--- src/rtl/fan_tach_meter.sv ---
// -----------------------------------------------------------------------------
// fan_tach_meter
//
// Fan tachometer front end. The open-drain tach pin is synchronised into the
// clk_i domain and debounced on clk_en_i sample ticks. The falling edges of the
// filtered level are counted over a fixed gate window of GATE_TICKS ticks. At
// every window end the saturated count is published on speed_o together with
// a one-cycle speed_valid_o strobe, in the same form as the ADC_value/dataValid
// pair used by the controller core. stall_o flags a fan that has produced no
// edge for STALL_WINDOWS consecutive windows.
//
// The first window after reset is a priming window: it is measured but not
// published, because it may have started part-way through a tach period.
//
// Ports
//   clk_i          in   1               system clock
//   rst_i          in   1               asynchronous active-high reset
//   clk_en_i       in   1               sample tick, one clk_i cycle wide
//   tach_i         in   1               raw tach pin, asynchronous, idle high
//   speed_o        out  SPEED_BITWIDTH  falling-edge count of last window
//   speed_valid_o  out  1               strobe, high when speed_o updates
//   stall_o        out  1               last STALL_WINDOWS windows counted 0
// -----------------------------------------------------------------------------
module fan_tach_meter #(
  parameter logic [15:0] GATE_TICKS     = 16'd50000,
  parameter logic [3:0]  DEBOUNCE_TICKS = 4'd3,
  parameter logic [2:0]  STALL_WINDOWS  = 3'd4,
  parameter int          SPEED_BITWIDTH = 8
) (
  input  logic                      clk_i,
  input  logic                      rst_i,
  input  logic                      clk_en_i,
  input  logic                      tach_i,
  output logic [SPEED_BITWIDTH-1:0] speed_o,
  output logic                      speed_valid_o,
  output logic                      stall_o
);

  // FSM encoding
  localparam logic [0:0] ST_PRIME = 1'b0;
  localparam logic [0:0] ST_RUN   = 1'b1;

  localparam logic [SPEED_BITWIDTH-1:0] CNT_ZERO = {SPEED_BITWIDTH{1'b0}};
  localparam logic [SPEED_BITWIDTH-1:0] CNT_MAX  = {SPEED_BITWIDTH{1'b1}};
  localparam logic [SPEED_BITWIDTH-1:0] CNT_ONE  =
    {{(SPEED_BITWIDTH-1){1'b0}}, 1'b1};

  // Saturating increment: holds at all-ones so the count can never wrap.
  function automatic logic [SPEED_BITWIDTH-1:0] sat_inc(
    input logic [SPEED_BITWIDTH-1:0] val,
    input logic                      inc
  );
    logic [SPEED_BITWIDTH-1:0] res;
    if (inc && (val != CNT_MAX)) begin
      res = val + CNT_ONE;
    end else begin
      res = val;
    end
    return res;
  endfunction

  // Synchroniser
  logic sync1_q;
  logic sync2_q;

  // Debounce
  logic       filt_q;
  logic       filt_d;
  logic [3:0] deb_cnt_q;
  logic [3:0] deb_cnt_d;
  logic       edge_s;

  // Gate window
  logic [15:0] gate_q;
  logic [15:0] gate_d;
  logic        win_end_s;

  // Edge counter
  logic [SPEED_BITWIDTH-1:0] cnt_q;
  logic [SPEED_BITWIDTH-1:0] cnt_d;
  logic [SPEED_BITWIDTH-1:0] closing_cnt_s;

  // FSM
  logic [0:0] state_q;
  logic [0:0] state_d;
  logic       publish_s;

  // Published outputs and stall tracking
  logic [SPEED_BITWIDTH-1:0] speed_q;
  logic [SPEED_BITWIDTH-1:0] speed_d;
  logic                      valid_q;
  logic                      valid_d;
  logic [2:0]                zcnt_q;
  logic [2:0]                zcnt_d;
  logic                      stall_q;
  logic                      stall_d;

  // Two-flop synchroniser, runs every clk_i cycle; resets to the idle level.
  always_ff @(posedge clk_i or posedge rst_i) begin
    if (rst_i) begin
      sync1_q <= 1'b1;
      sync2_q <= 1'b1;
    end else begin
      sync1_q <= tach_i;
      sync2_q <= sync1_q;
    end
  end

  // Debounce: the filtered level flips only after DEBOUNCE_TICKS consecutive
  // disagreeing sample ticks; a single agreeing tick restarts the count.
  always_comb begin
    filt_d    = filt_q;
    deb_cnt_d = deb_cnt_q;
    if (clk_en_i) begin
      if (sync2_q != filt_q) begin
        if (deb_cnt_q == (DEBOUNCE_TICKS - 4'd1)) begin
          filt_d    = ~filt_q;
          deb_cnt_d = 4'd0;
        end else begin
          deb_cnt_d = deb_cnt_q + 4'd1;
        end
      end else begin
        deb_cnt_d = 4'd0;
      end
    end else begin
      filt_d    = filt_q;
      deb_cnt_d = deb_cnt_q;
    end
  end

  // The edge is flagged in the cycle the filter decides to fall, so an edge
  // coinciding with the window-end tick can still be folded into that window.
  assign edge_s = filt_q & ~filt_d;

  // Gate counter: 0 .. GATE_TICKS-1 on sample ticks, then wraps.
  always_comb begin
    win_end_s = clk_en_i && (gate_q == (GATE_TICKS - 16'd1));
    gate_d    = gate_q;
    if (win_end_s) begin
      gate_d = 16'd0;
    end else if (clk_en_i) begin
      gate_d = gate_q + 16'd1;
    end else begin
      gate_d = gate_q;
    end
  end

  // Edge counter: the closing value includes an edge in the window-end cycle.
  always_comb begin
    closing_cnt_s = sat_inc(cnt_q, edge_s);
    if (win_end_s) begin
      cnt_d = CNT_ZERO;
    end else begin
      cnt_d = closing_cnt_s;
    end
  end

  // FSM: the priming window is measured but never published.
  always_comb begin
    state_d = state_q;
    case (state_q)
      ST_PRIME: begin
        if (win_end_s) begin
          state_d = ST_RUN;
        end else begin
          state_d = ST_PRIME;
        end
      end
      ST_RUN: begin
        state_d = ST_RUN;
      end
      default: begin
        state_d = ST_PRIME;
      end
    endcase
  end

  assign publish_s = win_end_s && (state_q == ST_RUN);

  // Publish path: speed, strobe, zero-window counter and stall flag all
  // change together at a publishing window end.
  always_comb begin
    speed_d = speed_q;
    valid_d = publish_s;
    zcnt_d  = zcnt_q;
    stall_d = stall_q;
    if (publish_s) begin
      speed_d = closing_cnt_s;
      if (closing_cnt_s == CNT_ZERO) begin
        if (zcnt_q == STALL_WINDOWS) begin
          zcnt_d = zcnt_q;
        end else begin
          zcnt_d = zcnt_q + 3'd1;
        end
      end else begin
        zcnt_d = 3'd0;
      end
      stall_d = (zcnt_d == STALL_WINDOWS);
    end else begin
      speed_d = speed_q;
      zcnt_d  = zcnt_q;
      stall_d = stall_q;
    end
  end

  // State registers for debounce, gate, counter and FSM.
  always_ff @(posedge clk_i or posedge rst_i) begin
    if (rst_i) begin
      filt_q    <= 1'b1;
      deb_cnt_q <= 4'd0;
      gate_q    <= 16'd0;
      cnt_q     <= CNT_ZERO;
      state_q   <= ST_PRIME;
    end else begin
      filt_q    <= filt_d;
      deb_cnt_q <= deb_cnt_d;
      gate_q    <= gate_d;
      cnt_q     <= cnt_d;
      state_q   <= state_d;
    end
  end

  // Output registers.
  always_ff @(posedge clk_i or posedge rst_i) begin
    if (rst_i) begin
      speed_q <= CNT_ZERO;
      valid_q <= 1'b0;
      zcnt_q  <= 3'd0;
      stall_q <= 1'b0;
    end else begin
      speed_q <= speed_d;
      valid_q <= valid_d;
      zcnt_q  <= zcnt_d;
      stall_q <= stall_d;
    end
  end

  assign speed_o       = speed_q;
  assign speed_valid_o = valid_q;
  assign stall_o       = stall_q;

endmodule

--- config.mk ---
export PLATFORM = asap7
export DESIGN_NAME = fan_tach_meter
export DESIGN_NICKNAME = d
export VERILOG_FILES = /design/src/rtl/fan_tach_meter.sv
export SDC_FILE = /design/constraint.sdc
export NUM_CORES = 1
export LEC_CHECK = 0
export BUFFER_PORTS_ARGS = -buffer_cell BUFx4_ASAP7_75t_R
export CORE_UTILIZATION = 45
export CORNER = BC
export DETAILED_ROUTE_END_ITERATION = 10
export MAX_ROUTING_LAYER = M5
export PLACE_DENSITY = 0.67
export SLEW_MARGIN = 0
export SYNTH_ARGS = -nofsm -noshare
export SYNTH_HDL_FRONTEND = slang
export SYNTH_SLANG_ARGS = --single-unit
export TNS_END_PERCENT = 20
--- constraint.sdc ---
# times in ps, capacitances in fF
create_clock -name clk_i -period 650 [get_ports clk_i]
set_input_delay 32.5 -clock clk_i [delete_from_list [all_inputs] [get_ports clk_i]]
set_output_delay 32.5 -clock clk_i [all_outputs]
set_load 10 [all_outputs]
Word level (Yosys, flattened, before mapping):

Cells that the tools add are included.

* output and inout port bits: 10
* input bits: 4
* bits in latches: 0
* memories: 0
* bits in registers: 45
* word-level logic and storage cells: 44
* RAM bits: 0
* ROM bits: 0

* reduce and logical (&&, ||, !) cells: 5
* equality and inequality tests: 6
* multiplexer cells: 14
* order comparisons: 0
* $add $sub $neg: 4
* multipliers: 0
* divide/modulo/power cells: 0
* shift operators: 0
* bitwise gates (word level): 4

Operators by type and width (number)
* 2-to-1 mux 16 bit: 2
* adder 16 x 1 -> 16 bit, second input constant: 1
* == test 16 bit, second input constant: 1
* 2-to-1 mux 8 bit: 2
* 2-to-1 mux 3 bit: 3
* adder 8 x 1 -> 8 bit, second input constant: 1
* zero test 8 bit: 1
* 2-to-1 mux 4 bit: 2
* inequality test 8 bit, second input constant: 1
* == test 3 bit, second input constant: 2
* adder 4 x 1 -> 4 bit, second input constant: 1
* == test 4 x 2 -> 1 bit, second input constant: 1
* 2-to-1 mux 1 bit: 4
* adder 3 x 1 -> 3 bit, second input constant: 1
* logical AND 1 bit: 3
* NOT 1 bit: 3
* one-hot mux 1 bit (2 select lines): 1
* nonzero test 2 bit: 1
* bitwise AND 1 bit: 1
* inequality test 1 bit: 1

Depth between registers and ports, before layout:

Gate-level depths: netlist of the first run.

* word-level depth: 12
* gate-level depth with buffers: 10
* gate-level depth less buffers: 8

Worst setup path before layout of the first run:

No wires, ideal clock.

* path kind: flip-flop to flip-flop
* from: register gate_q[1]
* to: register gate_q[15]
* clock period less this slack: 258.0 ps
* path buffers: 0
* path slack: 392.0 ps
* arrival time: 243.4 ps
* cell stages (with the launch flop): 8
* required time: 635.4 ps
* setup time: 14.6 ps
* cell sequence: DFFASRHQNx1 OR4x1 OR5x1 OR5x1 OR2x2 OR4x1 XOR2x2 AND2x2

* longest elaborated chain between the ends: 3
* elaborated cells on any way between the ends: 6
* classes of those cells: 1 x add/sub; 1 x eq/ne; 2 x mux; 2 x reduce/logical

RTL lines
* start, declared: RTL line 74 `logic [15:0] gate_q;`
* start signal, assigned: RTL line 217 `gate_q <= gate_d;`
* adder 16 x 1 -> 16 bit or == test 16 bit (tied branches): RTL line 142, 137
* 2-to-1 mux 16 bit or logical AND 1 bit (tied branches): RTL line 141, 137
* 2-to-1 mux 16 bit or nonzero test 2 bit (tied branches)

Several ways; a longest one is shown, not always the timed one. The select of a mux whose other input is x is not followed.
A chain may end at the register's enable or synchronous reset.

Worst setup path in the final report of the first run:

* from: register gate_q[0]
* to: register zcnt_q[0]

* longest elaborated chain between the ends: 3

RTL lines
* == test 16 bit: RTL line 137 `win_end_s = clk_en_i && (gate_q == (GATE_TICKS - 16'd1));`
* logical AND 1 bit: RTL line 137
* logical AND 1 bit: RTL line 178 `assign publish_s = win_end_s && (state_q == ST_RUN);`
* end signal, assigned: RTL line 233 `zcnt_q <= zcnt_d;`
* end, declared: RTL line 93 `logic [2:0] zcnt_q;`

Every way passes these cells.

==> qor.txt, run 1 <==
status - finished, final reports clean
TritonCTS Buffers - 5
asr flop ratio synth - 1.000
leading area contributor after synthesis - DFFASRHQNx1
Slew headroom - 0.6672
post-CTS setup buffer count - 0
worst min path class - primary input to register
adder-cell share of the synthesized area - 0
Top cell by count, worst path - OR4x1
WL per Instance - 1.383 µm
final slew viol count - 0
FMAX - 3442 MHz
largest family of logic cells by synthesized area - simple AND/OR/NAND/NOR gates
IO buf count - 13
PwrDens - 7537 nW/µm²
data required time of the worst path - 679 ps
GRT Overall Usage - 0.07278
Crit path depth - 7
DR pass1 iterations - 3
area grow syn2layout - 15.55%
# setup viols final - 0
xor/xnor cell area share of the yosys netlist - 0.08216
Synth area leaders - DFFASRHQNx1 51%, AND2x2 6.1%, XNOR2x2 4.8%, INVx1 4.5%, AO21x1 3.7%
count leader, synth - DFFASRHQNx1
critical path, cell by cell - OR4x1 > OR2x2 > OR4x1 > OR2x6 > INVx1 > OA211x2 > AO22x1
Mapped Cells - 217
worst-skew pair later-pin latency - 42 ps
post-synthesis register bit count - 45
fraction of layout cells with a size suffix above 1 - 0.2924
multi-input logic area - 13.81 µm²
Reg2Reg Depth - 7
final core area utilization - 0.5370
placed cells - 330
crit end category - register
Synth Cell Area - 33.18 µm²
DIE WIDTH - 10.59 µm
unrepaired setup endpoints after global routing - false
drt initial violations - 23
H-tree depth reported by CTS - 2
crit start category - register
Simple-Gate Fraction of Synth Area - 0.2131
Clock Skews - 4.818 ps
vias in the first global route - 1,868
sequential share of the synthesized area - 0.5141
diode count - 0
Post-DP HPWL - 346.6 µm
syn_area_per_cell - 0.1529 µm²
post-synthesis cell type count - 33
global placement routability congestion - 0.5950
WHS Path Cells - 2
max capacitance violation total - 0
post-CTS resize count - 0
Slew @ Worst Pin - 106.5 ps
WP data arrival - 320 ps
first-pass GRT wire length - 824 µm
largest net degree at the start of global routing - 46
Slowest-stage cell, CP - DFFASRHQNx1
Yosys Warn Count - 1
Die Y-Extent - 10.59 µm
number of nets with antenna violations after routing - 0
sum of buffers and inverters on the critical path - 1
Leakage - 18.92 nW
Crit Path Class - register to register
vias per inst - 5.785
Core Area - 71.41 µm²
Seq. cell area - 17.06 µm²
drt drc - 0
CTS tree - built
Yosys top cell area share - 0.5141
Compound-Gate Fraction of Synth Area - 0.1208
Min Hold Slack - 2.671 ps
gr ovfl total - 0
clock root buffer - BUFx2
Synth Flop Type - DFFASRHQNx1
total power - 0.2890 mW
post-route minimum period - 290.5 ps
fill count - 397
num ports - 14
CTS Buffer Depth - 2
Initial Util - 0.4647
crit-path max FO - 16
Top delay family on crit path - simple AND/OR/NAND/NOR gates
area of the die - 112.1 µm²
Final Hold Viols - 0
Post-synth top cells - 45 x DFFASRHQNx1, 34 x INVx1, 23 x AND2x2
Final period util - 0.4469
via count - 1,961
TNS Setup - 0 ps
VDD IR max - 0.001725 V
final net count - 280
fin cells - 339
final WL - 469 µm
FP Rows - 31
clock-pin slew on the worst setup and hold paths - 32 ps
critical path's largest stage delay - 58 ps
Num Clock Sinks - 45
[timing repair]
| action | in CTS | in global routing |
|---|---|---|
| endpoints found under the setup margin | 0 | 0 |
| hold buffers | 1 | 0 |
| endpoints found under the hold margin | 1 | 0 |
[final timing paths]
check                      startpoint         to  slack, ps
setup / recovery            gate_q[0]  zcnt_q[0]        360
hold / removal                 tach_i    sync1_q          3
setup reg to reg            gate_q[0]  zcnt_q[0]        360
hold reg to reg               sync1_q    sync2_q         31
max in group asynchronous       rst_i     filt_q        576
min in group asynchronous       rst_i  gate_q[0]         20
[report_power, final]
| part | internal (mW) | total, mW | switching (mW) |
|---|---|---|---|
| combinational | 0.0535 | 0.0925 | 0.0390 |
| clock | 0.0139 | 0.0510 | 0.0371 |
| sequential | 0.116 | 0.146 | 0.0298 |
[area by class of cell]
cell class,instances,area share
sequential,45,0.4449
multi-input combinational,129,0.3601
tie,45,0.05133
tap,62,0.04715
inverter,35,0.04144
timing repair buffer,15,0.03878
clock buffer,5,0.009506
clock inverter,3,0.006844
[layout by cell type (no fill, tap or decap)]
cell type	instances
NAND2x1	5
BUFx3	1
AO21x1	14
XNOR2x2	10
AND3x2	1
OR4x1	10
AND2x2	23
AO21x2	3
OAI22x1	2
TIEHIx1	45
BUFx2	6
AO22x1	1
OR2x2	3
AND4x1	5
OR5x1	4
AOI21x1	2
AOI22x1	1
DFFASRHQNx1	45
NAND3x1	1
INVx4	1
NOR2x1	7
INVx3	1
AO32x1	1
OA211x2	2
OA21x2	5
OAI21x1	7
OR3x1	4
INVx1	34
AND4x2	2
INVx5	2
OR2x6	1
BUFx4	13
AND5x1	1
XOR2x2	7
AND3x1	7
[worst register-to-register path, delay by kind of cell (launching register included)]
family,cells,stage delay (ps)
and+or+nand+nor,4,148
DFF,1,58
AOI/OAI and AO/OA,2,43
buffers and inverters,1,30
[per-layer routing]
metal	wire, µm	global-route usage	vias up
M7	0	-	-
M6	0	-	0
M5	6	0.01246	0
M4	28	0.01814	9
M3	240	0.1169	58
M2	193	0.1243	1106
M1	-	-	788
[through the flow]
| step | area [µm²] | setup WS, ps |
|---|---|---|
| after detailed placement | 37.65 | 356.3 |
| after CTS | 38.35 | 359.5 |
| after floorplan | 35.11 | 392.0 |
| final | 38.35 | 359.5 |
| after global routing | 38.35 | 347.9 |
| after global placement | 37.65 | 358.7 |
[flip-flops by register name, indices dropped and copies added (netlist names)]
name and flops:
gate_q 16, cnt_q 8, speed_o 8, deb_cnt_q 4, zcnt_q 3, filt_q 1
speed_valid_o 1, stall_o 1, state_q 1, sync1_q 1, sync2_q 1
[logic make-up after synthesis]
logic type	after synthesis
AOI/OAI and AO/OA	38
xor gates and xnor gates	17
buffers and inverters	42
DFF	45
other	1
and+or+nand+nor	74
(Power assumes the default switching activity.)
==> run 2: changes to the inputs <==
==> constraint.sdc (replaced) <==
# times in ps, capacitances in fF
create_clock -name clk_i -period 280 [get_ports clk_i]
set_input_delay 14 -clock clk_i [delete_from_list [all_inputs] [get_ports clk_i]]
set_output_delay 14 -clock clk_i [all_outputs]
set_load 10 [all_outputs]
==> run 2 against run 1 <==
Compared with the run above: clock-buffer cell count increased by 1; non-clock buffer count increased by 11; power increased by 140%; largest power group unchanged; global-route usage increased by 0.45 points; highest routed layer unchanged; sequential cell count unchanged; critical path depth unchanged; via count increased by 6.1%; die area unchanged.
==> qor.txt, run 2 (synthesis results as in run 1) <==
multi-input logic area - 13.81 µm²
CTS Buffer Depth - 2
crit end category - register
Slew headroom - 0.6359
clock-pin slew on the worst setup and hold paths - 29 ps
worst min path class - primary input to asynchronous set/reset pin
Psw - 0.2409 mW
Core Area - 71.41 µm²
drt drc - 0
WL M3 - 252 µm
number of nets with antenna violations after routing - 0
num ports - 14
final slew viol count - 0
unrepaired setup endpoints after global routing - false
final net count - 291
diode count - 0
GRT Overall Usage - 0.07727
drt initial violations - 45
VDD IR max - 0.005159 V
clock power share - 0.182
crit start category - register
WP data arrival - 294 ps
Initial Util - 0.4647
M4 WL - 33 µm
Biggest register - gate_q
# setup viols final - 0
max capacitance violation total - 0
fraction of layout cells with a size suffix above 1 - 0.3171
Switching Share - 0.3446
critical path's largest stage delay - 58 ps
final core area utilization - 0.5502
status - finished, final reports clean
DR pass1 iterations - 3
data required time of the worst path - 309 ps
area grow syn2layout - 18.41%
Comb power frac - 0.354
Slowest-stage cell, CP - DFFASRHQNx1
worst-skew pair later-pin latency - 41 ps
Slew @ Worst Pin - 116.5 ps
Final period util - 0.9484
clock root buffer - BUFx2
via count - 2,081
Leakage - 19.84 nW
critical path, cell by cell - OR5x1 > OR4x1 > AOI21x1 > OA211x2 > AND4x2 > AND4x1 > AO21x2
WL per Instance - 1.433 µm
Seq pwr share - 0.464
Min Hold Slack - 0.8688 ps
wl on M2 - 206 µm
first-pass GRT wire length - 867 µm
TritonCTS Buffers - 5
Die Y-Extent - 10.59 µm
CTS tree - built
max reg flops - 16
gr ovfl total - 0
Num Clock Sinks - 45
IO buf count - 13
final WL - 500 µm
vias per inst - 5.963
post-route minimum period - 265.6 ps
DIE WIDTH - 10.59 µm
Seq. cell area - 17.06 µm²
TNS Setup - 0 ps
H-tree depth reported by CTS - 2
area of the die - 112.1 µm²
Int Pwr - 0.4582 mW
Final Hold Viols - 0
Clock Skews - 4.158 ps
PwrDens - 17,790 nW/µm²
Post-DP HPWL - 369 µm
crit-path max FO - 6
FP Rows - 31
Crit Path Class - register to register
global placement routability congestion - 0.5634
largest net degree at the start of global routing - 29
FMAX - 3766 MHz
most frequent cells in the layout - 45 x DFFASRHQNx1, 45 x TIEHIx1, 34 x INVx1
post-CTS setup buffer count - 0
fill count - 373
vias in the first global route - 1,962
==> run 2: changes by cell type in the layout (fill, tap and decap cells not counted) <==
cell | previous run | this run
BUFx3 | 1 | 8
BUFx2 | 6 | 10
BUFx12 | 0 | 1
INVx4 | 1 | 0
INVx5 | 2 | 1
==> run 2: critical path: cells and delay by family, from the launching register on <==
family | cells | cell delay [ps]
AND/OR/NAND/NOR | 4 | 145
flip-flops | 1 | 58
AO/OA/AOI/OAI | 3 | 50
==> run 2: final timing paths <==
check / start / to / slack (ps) / cells after the start
max in group asynchronous: rst_i / speed_o[6] / 199 / 3
min: rst_i / deb_cnt_q[2] / 0.9 / 2
min reg2reg: sync1_q / sync2_q / 32 / 1
min in group clk_i: clk_en_i / gate_q[0] / 11 / 3
max: cnt_q[1] / zcnt_q[1] / 14 / 7
max reg2reg: cnt_q[1] / zcnt_q[1] / 14 / 7
==> run 2: final cells by class <==
class                      count  share of cell area
clock buffer                   6             0.01521
sequential                    45              0.4341
timing repair buffer          26             0.06085
inverter                      35             0.04045
multi-input combinational    129              0.3514
tap                           62             0.04601
clock inverter                 1            0.001855
tie                           45             0.05009
==> run 2: layer usage <==
| metal | GRT usage | part of all wire |
|---|---|---|
| M2 | 0.1284 | 0.41 |
| M3 | 0.1264 | 0.50 |
| M4 | 0.02177 | 0.066 |
| M5 | 0.01170 | 0.014 |
| M6 | - | 0 |
| M7 | - | 0 |
==> run 2: timing repair <==
item                      4_1_cts  5_1_grt
hold buffers                    5        0
resized for setup               0        0
hold endpoints to repair        4        0
==> run 2: metrics by stage <==
stage / instances / power, mW / area, µm² / setup WS [ps]
2_1_floorplan: 261 / 0.5406 / 35.11 / 21.99
4_1_cts: 349 / 0.7024 / 39.29 / 14.57
6_report: 349 / 0.6991 / 39.29 / 14.44
3_3_place_gp: 337 / 0.5738 / 38.26 / 22.21
3_5_place_dp: 337 / 0.5760 / 38.26 / 18.92
5_1_grt: 349 / 0.7238 / 39.29 / 8.946
==> run 2: power by group through the flow <==
stage	Sequential, mW	Clock [mW]	Combinational [mW]
after floorplan	0.331	0	0.209
after global placement	0.330	0	0.244
after detailed placement	0.331	0	0.245
after CTS	0.324	0.130	0.248
after global routing	0.328	0.137	0.259
final	0.324	0.127	0.248
==> run 3: changes to the inputs <==
--- a/config.mk
+++ b/config.mk
@@ -5,12 +5,14 @@
 export SDC_FILE = /design/constraint.sdc
 export NUM_CORES = 1
 export LEC_CHECK = 0
+export ABC_AREA = 1
 export BUFFER_PORTS_ARGS = -buffer_cell BUFx4_ASAP7_75t_R
 export CORE_UTILIZATION = 45
 export CORNER = BC
 export DETAILED_ROUTE_END_ITERATION = 10
 export MAX_ROUTING_LAYER = M5
 export PLACE_DENSITY = 0.67
+export SKIP_CTS_REPAIR_TIMING = 1
 export SLEW_MARGIN = 0
 export SYNTH_ARGS = -nofsm -noshare
 export SYNTH_HDL_FRONTEND = slang
==> run 3 against run 2 <==
Compared with the run above: first-iteration DRC count down 58%; synthesized area grew 16%; via count up 9.7%; sequential power decreased by 2%; synthesized cell count up 24%; routed wire length rose by 10%; combinational power is 52% higher; hold slack better by 1.1 ps; core utilization decreased by 2.5 points; power is 17% higher; worst setup slack better by 27 ps; clock-buffer cell count unchanged; highest routed layer unchanged.
==> qor.txt, run 3 <==
status - finished, final reports clean
Die Y-Extent - 11.26 µm
wl on M2 - 211 µm
unrepaired setup endpoints after global routing - false
GRT Overall Usage - 0.07480
Synth Flop Type - DFFASRHQNx1
Final period util - 0.8524
vias per inst - 5.679
global placement routability congestion - 0.5702
crit-path max FO - 20
Biggest register - gate_q
FP Rows - 34
leading area contributor after synthesis - DFFASRHQNx1
crit end category - register
Yosys Warn Count - 1
Slew @ Worst Pin - 128.9 ps
most frequent cells in the layout - 46 x INVx1, 45 x DFFASRHQNx1, 45 x TIEHIx1
leading cell type in the layout, fill and taps excluded - INVx1
Post-synth top cells - 46 x INVx1, 45 x DFFASRHQNx1, 33 x NOR2x1
sequential share of the synthesized area - 0.4418
critical path, cell by cell - NOR2x1 > AND5x1 > NAND2x2 > NOR2x2 > NAND2x2 > NOR2x2 > NAND3x1 > OAI21x1
CTS tree - built
Crit Path Class - register to register
Int Pwr - 0.4638 mW
fin cells - 402
clock-pin slew on the worst setup and hold paths - 31 ps
Slew headroom - 0.5973
VDD IR max - 0.006558 V
via count - 2,283
CTS Buffer Depth - 2
Post-DP Area - 43.64 µm²
H-tree depth reported by CTS - 2
max capacitance violation total - 0
count leader, synth - INVx1
fill count - 471
FMAX - 4190 MHz
post-route minimum period - 238.7 ps
Core Area - 84.77 µm²
IO buf count - 13
final net count - 337
data required time of the worst path - 307 ps
WP data arrival - 266 ps
PwrDens - 18,390 nW/µm²
worst min path class - primary input to register
post-synthesis register bit count - 45
Leakage - 23.06 nW
critical path's largest stage delay - 60 ps
Post-DP HPWL - 441.2 µm
first-pass GRT wire length - 945 µm
Mapped Cells - 268
Initial Util - 0.4555
DIE WIDTH - 11.26 µm
largest net degree at the start of global routing - 27
final slew viol count - 0
Switching Share - 0.4339
drt drc - 0
Synth Cell Area - 38.61 µm²
# setup viols final - 0
M4 WL - 28 µm
Synth area leaders - DFFASRHQNx1 44%, NOR2x1 7.5%, INVx1 5.2%, OAI21x1 5.1%, XOR2x2 4.6%
Comb power frac - 0.459
final WL - 550 µm
Num Clock Sinks - 45
number of nets with antenna violations after routing - 0
clock power share - 0.152
asr flop ratio synth - 1.000
Final Hold Viols - 0
drt initial violations - 19
uppermost layer routed - M5
worst-skew pair later-pin latency - 41 ps
Yosys top cell area share - 0.4418
area of the die - 126.8 µm²
post-synthesis cell type count - 31
gr ovfl total - 0
crit start category - register
Psw - 0.3556 mW
final core area utilization - 0.5256
WL M3 - 301 µm
diode count - 0
WL per Instance - 1.368 µm
placed cells - 391
TNS Setup - 0 ps
DR pass1 iterations - 2
Slowest-stage cell, CP - DFFASRHQNx1
Clock Skews - 4.085 ps
fraction of layout cells with a size suffix above 1 - 0.2425
TritonCTS Buffers - 5
Layout Cell Area excl Fill - 44.56 µm²
Seq pwr share - 0.390
syn_area_per_cell - 0.1441 µm²
area grow syn2layout - 15.41%
vias in the first global route - 2,155
max reg flops - 16
num ports - 14
clock root buffer - BUFx2
run 3: cell count changes in the layout (fill, tap and decap cells not counted), moves of 7 or more:
cell	previous run	this run
OAI21x1	7	17
NAND2x2	0	11
NAND2x1	5	16
INVx1	34	46
NOR2x1	7	33
BUFx3	8	1
NOR2x2	0	9
OR4x1	10	1
AND3x1	7	14
AND2x2	23	5
run 3: cells by family (layout without fill, tap and decap cells):
family          count (synthesis)  count (layout)  share of synthesized area
xor+xnor                       15              15                    0.06231
simple gates                  106             106                     0.2965
compound gates                 46              46                     0.1292
other cells                     1              45                   0.001133
flops                          45              45                     0.4418
buf+inv                        55              77                    0.06911
run 3: worst paths after layout:
path                            from   endpoint  slack [ps]  cells past startpoint
min in group asynchronous      rst_i   cnt_q[0]           5                      2
max in group asynchronous      rst_i    stall_o         199                      3
max reg2reg                gate_q[8]    stall_o          41                      8
max                        gate_q[8]    stall_o          41                      8
min reg2reg                  sync1_q    sync2_q          28                      1
min                         clk_en_i  gate_q[0]           2                      2
run 3: power by group through the flow:
stage                     Sequential (mW)  Clock [mW]  Combinational, mW
final                               0.319       0.124              0.376
after global routing                0.323       0.134              0.393
after CTS                           0.320       0.129              0.376
after detailed placement            0.326           0              0.376
after global placement              0.324           0              0.373
after floorplan                     0.321           0              0.345
run 3: metrics by stage:
step                total power [mW]  hold slack [ps]  setup slack (ps)
finish                        0.8194            1.989             41.33
global route                  0.8502           0.2350             31.73
CTS                           0.8252           -27.03             41.11
detailed placement            0.7014            20.29             47.83
global placement              0.6977            20.32             50.35
floorplan                     0.6656            4.028             64.73
run 3: layout make-up:
class	instances	area (µm²)	area share
well taps	68	1.983	0.04450
flip-flops and latches	45	17.06	0.3829
multi-input cells	167	18.84	0.4228
tie cells	45	1.968	0.04418
repair buffers	17	1.633	0.03665
inverters	52	2.377	0.05334
clock inverters	2	0.1604	0.003599
clock buffers	6	0.5395	0.01211
run 3: critical path, delay by kind of cell (launching register included):
family	cells	cell delay, ps
AND/OR/NAND/NOR	7	148
flip-flops	1	60
AO/OA/AOI/OAI	1	12
run 3: per-layer routing:
layer | up-vias | GRT usage
M1 | 921 | -
M2 | 1284 | 0.1221
M3 | 65 | 0.1270
M4 | 13 | 0.01518
M5 | 0 | 0.01340
M6 | 0 | -
M7 | - | -
